$ cat src/rtl/instr_fetch_ctrl_pkg.sv
// rtl/instr_fetch_ctrl_pkg.sv - shared CPU constants: state encoding, opcodes, instruction fields
package instr_fetch_ctrl_pkg;

  localparam int INSTR_W     = 16;
  localparam int OPCODE_W    = 4;
  localparam int REG_FIELD_W = 12;
  localparam int REG_ADDR_W  = 4;

  // Instruction word layout {opcode, rd1, rd2, wr}
  localparam int OP_MSB  = 15;
  localparam int OP_LSB  = 12;
  localparam int RD1_MSB = 11;
  localparam int RD1_LSB = 8;
  localparam int RD2_MSB = 7;
  localparam int RD2_LSB = 4;
  localparam int WR_MSB  = 3;
  localparam int WR_LSB  = 0;

  localparam logic [OPCODE_W-1:0] OP_NOP  = 4'h0;
  localparam logic [OPCODE_W-1:0] OP_HALT = 4'hF;

  typedef enum logic [2:0] {
    ST_IDLE,
    ST_FETCH,
    ST_DECODE,
    ST_EXECUTE,
    ST_WRITEBACK,
    ST_PAUSE,
    ST_HALT
  } state_t;

  // Register 0 is never a write target, so wr == 0 suppresses the strobe as well as NOP.
  function automatic logic writes_reg(input logic [OPCODE_W-1:0]   op,
                                      input logic [OPCODE_W-1:0]   nop_op,
                                      input logic [REG_ADDR_W-1:0] wr);
    return (op != nop_op) && (wr != '0);
  endfunction

endpackage

$ cat src/rtl/instr_fetch_ctrl.sv
// rtl/instr_fetch_ctrl.sv - instruction sequencer: PC, instruction register and fetch/decode/execute FSM
module instr_fetch_ctrl
  import instr_fetch_ctrl_pkg::*;
#(
  parameter int                  ADDR_W  = 8,
  parameter logic [OPCODE_W-1:0] NOP_OP  = OP_NOP,
  parameter logic [OPCODE_W-1:0] HALT_OP = OP_HALT
) (
  input  logic                   clk,
  input  logic                   rst,
  input  logic                   start,
  input  logic                   step_mode,
  input  logic                   step,
  output logic [ADDR_W-1:0]      imem_addr,
  input  logic [INSTR_W-1:0]     imem_data,
  output logic [REG_FIELD_W-1:0] instruction,
  output logic [OPCODE_W-1:0]    opcode,
  output logic                   reg_write,
  output logic                   busy,
  output logic                   done
);

  state_t              state_q, state_d;
  logic [ADDR_W-1:0]   pc_q, pc_d;
  logic [INSTR_W-1:0]  ir_q, ir_d;
  logic [OPCODE_W-1:0] ir_op;
  logic [REG_ADDR_W-1:0] ir_wr;

  assign ir_op = ir_q[OP_MSB:OP_LSB];
  assign ir_wr = ir_q[WR_MSB:WR_LSB];

  always_ff @(posedge clk or posedge rst) begin
    if (rst) begin
      state_q <= ST_IDLE;
      pc_q    <= '0;
      ir_q    <= '0;
    end else begin
      state_q <= state_d;
      pc_q    <= pc_d;
      ir_q    <= ir_d;
    end
  end

  always_comb begin
    state_d = state_q;
    pc_d    = pc_q;
    ir_d    = ir_q;
    case (state_q)
      ST_IDLE, ST_HALT: begin
        if (start) begin
          state_d = ST_FETCH;
          pc_d    = '0;
        end
      end
      ST_FETCH:  state_d = ST_DECODE;
      // Synchronous memory: data for the FETCH address is valid during DECODE.
      ST_DECODE: begin
        ir_d    = imem_data;
        state_d = ST_EXECUTE;
      end
      ST_EXECUTE: state_d = (ir_op == HALT_OP) ? ST_HALT : ST_WRITEBACK;
      ST_WRITEBACK: begin
        pc_d    = pc_q + ADDR_W'(1);
        state_d = step_mode ? ST_PAUSE : ST_FETCH;
      end
      ST_PAUSE: begin
        if (step) state_d = ST_FETCH;
      end
      default: state_d = ST_IDLE;
    endcase
  end

  assign imem_addr   = pc_q;
  assign opcode      = ir_op;
  assign instruction = {ir_q[RD1_MSB:RD1_LSB], ir_q[RD2_MSB:RD2_LSB], ir_q[WR_MSB:WR_LSB]};
  assign reg_write   = (state_q == ST_WRITEBACK) && writes_reg(ir_op, NOP_OP, ir_wr);
  assign busy        = (state_q == ST_FETCH) || (state_q == ST_DECODE) ||
                       (state_q == ST_EXECUTE) || (state_q == ST_WRITEBACK) ||
                       (state_q == ST_PAUSE);
  assign done        = (state_q == ST_HALT);

endmodule

$ cat config.mk
export PLATFORM = ihp-sg13g2
export DESIGN_NAME = instr_fetch_ctrl
export DESIGN_NICKNAME = d
export VERILOG_FILES = /design/src/rtl/instr_fetch_ctrl_pkg.sv /design/src/rtl/instr_fetch_ctrl.sv
export SDC_FILE = /design/constraint.sdc
export NUM_CORES = 1
export LEC_CHECK = 0
export ABC_AREA = 1
export BUFFER_PORTS_ARGS = -buffer_cell sg13g2_buf_2
export CAP_MARGIN = 20
export CORE_MARGIN = 20
export CORE_UTILIZATION = 53
export DETAILED_ROUTE_END_ITERATION = 10
export PLACE_DENSITY = 0.85
export SYNTH_ARGS = -nofsm -noshare
export SYNTH_HDL_FRONTEND = slang
export SYNTH_SLANG_ARGS = --single-unit
$ cat constraint.sdc
create_clock -name clk -period 1.67 [get_ports clk]
set_clock_uncertainty 0.15 [all_clocks]
set_input_delay 0.334 -clock clk [delete_from_list [all_inputs] [get_ports clk]]
set_output_delay 0.334 -clock clk [all_outputs]
set_load 0.02 [all_outputs]
==> impl.org <==
** Placed design
- The congestion estimate from routability-driven global placement came to 0.5381.
- Once placement completed, the tool counted placed cells totaling 172.
- Count of port buffers added during placement :: 47
- The HPWL after detailed placement is 3761 microns.

** Critical path
- Crit Path Class :: reg -> out
- CP Data Required Time :: 1190 ps
- STA classifies the critical path endpoint as an output pin.
- Arrival time of data at the critical path endpoint :: 1000 ps
- Critical-path maximum fanout :: 6
- Origin of the critical flop-to-flop path :: state_q[0]
- The most critical setup path has its startpoint at state_q[2].
- STA classifies the critical path startpoint as a flip-flop.

** Detailed routing
- Wire length the detailed router placed on Metal2 :: 2563 microns
- Once detail routing completed, the nets flagged for antenna violations numbered 0.
- The first detailed-routing pass ran for 4 iterations.
- In this run, the number of DRC markers left after iteration 0 of detailed routing was 79.
- Mean routed wirelength per cell :: 24.63 microns
- Metal3 routed WL :: 1709 microns
- Using the TritonRoute via totals, the vias-per-cell ratio works out to 5.590.
- Metal4 wirelength from detailed routing :: 113 microns
- Across all layers, the routed design uses 995 vias.
- Remaining DRCs :: 0
- After detailed routing, no signal wire sits above Metal4.
- DRT Wirelength :: 4385 microns

** Cells and area
- At the end of the flow, the number of nets in the layout was 200.
- Summing all multi-input logic gate instances after layout gives 751.2 sq um.
- Area of all sequential standard cells :: 1323 sq um
- Signed area change from the synthesized netlist to the final layout :: 22.76%
- Fraction of final layout cells with drive strength greater than 1 :: 0.3202
- Fill cell total of the finished layout :: 176
- The count of cells in the finished layout, fillers not included, comes to 178.
- The repair_antennas step left the layout with diodes totalling 0.

** Yosys
- After synthesis, the mean cell area works out to 18.25 sq um.
- Syn Std Cell Area :: 2208 sq um
- Total number of yosys warnings :: 1
- Register area share after synthesis :: 0.5990
- Synth Register Bits :: 27
- Most numerous cell types in the synthesized netlist :: sg13g2_dfrbpq_1, sg13g2_inv_1, sg13g2_mux2_1, sg13g2_nand2_1, sg13g2_o21ai_1
- After synthesis, the netlist uses 19 different library cells.
- The most used flip-flop cell after synthesis is sg13g2_dfrbpq_1.
- Synthesis produced 121 cells.
- Area share of the largest cell type after synthesis :: 0.5990
- Net count of the mapped netlist :: 142
- Most area-hungry cell type in the Yosys netlist :: sg13g2_dfrbpq_1
- Top post-synthesis cells by area :: sg13g2_dfrbpq_1, sg13g2_mux2_1, sg13g2_o21ai_1, sg13g2_nand2_1, sg13g2_inv_1
- By instance count, the leading cell after synthesis is sg13g2_dfrbpq_1.

** CTS
- Counting every sink on the clock net gives 27.
- Clock latency on the worst-skew pair :: 210 ps
- Cts hold-fix bufs :: 0
- TritonCTS Buffers :: 5
- Number of gates resized after CTS :: 0
- Clock-pin slew was measured on the worst setup and hold paths at 80 ps.
- Post-CTS timing repair inserted 0 buffers for setup.
- CTS tree :: done
- The clock passes through at most 2 buffers.
- CTS H-tree depth :: 2
- Root cell of the clock tree :: sg13g2_buf_2

** Floorplanning
- X dimension of the die :: 104.5 microns
- Row cnt :: 16
- The flow inserted 0 tap cells.
- Vertical die dimension :: 104.5 microns
- For this configuration, the core starts out at a cell density of 0.5676.
- In this run the standard cell core region covers 3890 sq um.
- Number of primary I/O pins :: 48
- The die covers 10,930 sq um.

** STA
- Setup violations remaining at the end of the flow were counted as 0.
- The hold violation total from the final report came to 0.
- Based on the critical path, the design can be clocked at up to 673.7 MHz.
- Worst max-slew margin expressed relative to the limit :: 0.8428
- Shortest period the worst path allows :: 1484 ps
- Max Slew Vio Count :: 0
- For the pin with the worst max-slew slack, the measured transition is 394.2 ps.
- Setup repair after global routing missed its margin :: false
- Setup TNS :: 0 ps
- Final worst-path cycle share :: 0.8888
- The number of max-fanout violations in the final report was 0.

** Worst hold path
- Worst Hold Class :: in -> reg
- The worst hold path begins at imem_data[12].

** Outcome
- The run finished with clean final reports.

** Global routing
- Largest net degree at the start of global routing :: 9
- Vias in the first global route :: 1,011
- Total gr overflow :: 0
- First-pass GRT wire length :: 6861 microns
- The initial antenna violation count came to 0.
- Across every metal layer, demand over resource in global routing totals 0.05994.

** Pwr
- Peak supply drop :: 7.694 mV
- Dividing total power by cell area gives a power density of 845.3 nW/um^2.
- In this run the static leakage power is 92.98 nW.

** Flow run
- Max Cap Viol :: 0
==> layout make-up <==
cell class                 count  area share
timing repair buffer          53      0.1734
multi-input combinational     73      0.2771
clock inverter                 1    0.002008
sequential                    27      0.4880
clock buffer                   5     0.01673
inverter                      19     0.04284
==> through the flow <==
step,hold slack (ps),utilization,area [sq um],power [mW],setup slack (ps)
CTS,139.6,0.6968,2711,2.313,175.1
global placement,139.3,0.6838,2660,2.099,452.0
global route,129.4,0.6968,2711,2.414,88.12
finish,142.3,0.6968,2711,2.291,185.7
detailed placement,160.8,0.6838,2660,2.141,320.9
floorplan,147.3,-,2208,1.833,394.3
==> sequential cells by signal (all words and copies together) (netlist names) <==
name and cells:
state_q 3, imem_addr 8, ir_q 16
==> placed cells by master, fill, tap and decap left out <==
cell type	count
sg13g2_nor3_1	5
sg13g2_nand2_1	13
sg13g2_buf_2	52
sg13g2_inv_1	17
sg13g2_a21oi_1	6
sg13g2_buf_1	6
sg13g2_nor2_2	1
sg13g2_nor2_1	9
sg13g2_nand4_1	1
sg13g2_dfrbpq_1	27
sg13g2_o21ai_1	12
sg13g2_and2_1	1
sg13g2_inv_2	1
sg13g2_a22oi_1	1
sg13g2_inv_4	2
sg13g2_nand2b_1	2
sg13g2_nand3_1	6
sg13g2_nand2_2	1
sg13g2_nor4_1	2
sg13g2_mux2_1	13
==> power by group <==
group / switching, mW / internal, mW
registers: 0.118 / 1.21
clock network: 0.121 / 0.0619
logic: 0.427 / 0.348
==> cells by family after synthesis <==
logic type | Yosys count | share of synthesized area
simple gates | 41 | 0.1545
flops | 27 | 0.5990
buf+inv | 21 | 0.06081
compound gates | 19 | 0.07887
mux | 13 | 0.1068
==> critical path: stages (launching register included) <==
cell	delay (ps)
sg13g2_dfrbpq_1	240
sg13g2_inv_4	50
sg13g2_nor2_1	90
sg13g2_inv_2	60
sg13g2_nor2_2	90
sg13g2_inv_4	40
sg13g2_nor3_1	100
sg13g2_buf_2	130
==> layer usage <==
| metal | GRT usage | vias to the layer above |
|---|---|---|
| Metal2 | 0.1673 | 434 |
| Metal3 | 0.08272 | 23 |
| Metal4 | 0.001818 | 0 |
| Metal1 | - | 538 |
| Metal5 | 0 | - |
==> final timing paths <==
check | endpoint | slack, ps | cells past startpoint
max | reg_write | 190 | 7
min | ir_q[12] | 140 | 3
max reg2reg | imem_addr[7] | 290 | 6
min reg2reg | ir_q[6] | 170 | 1
max in group asynchronous | imem_addr[5] | 760 | 3
min in group asynchronous | ir_q[8] | 310 | 2
Power figures use the tool's default switching activity.
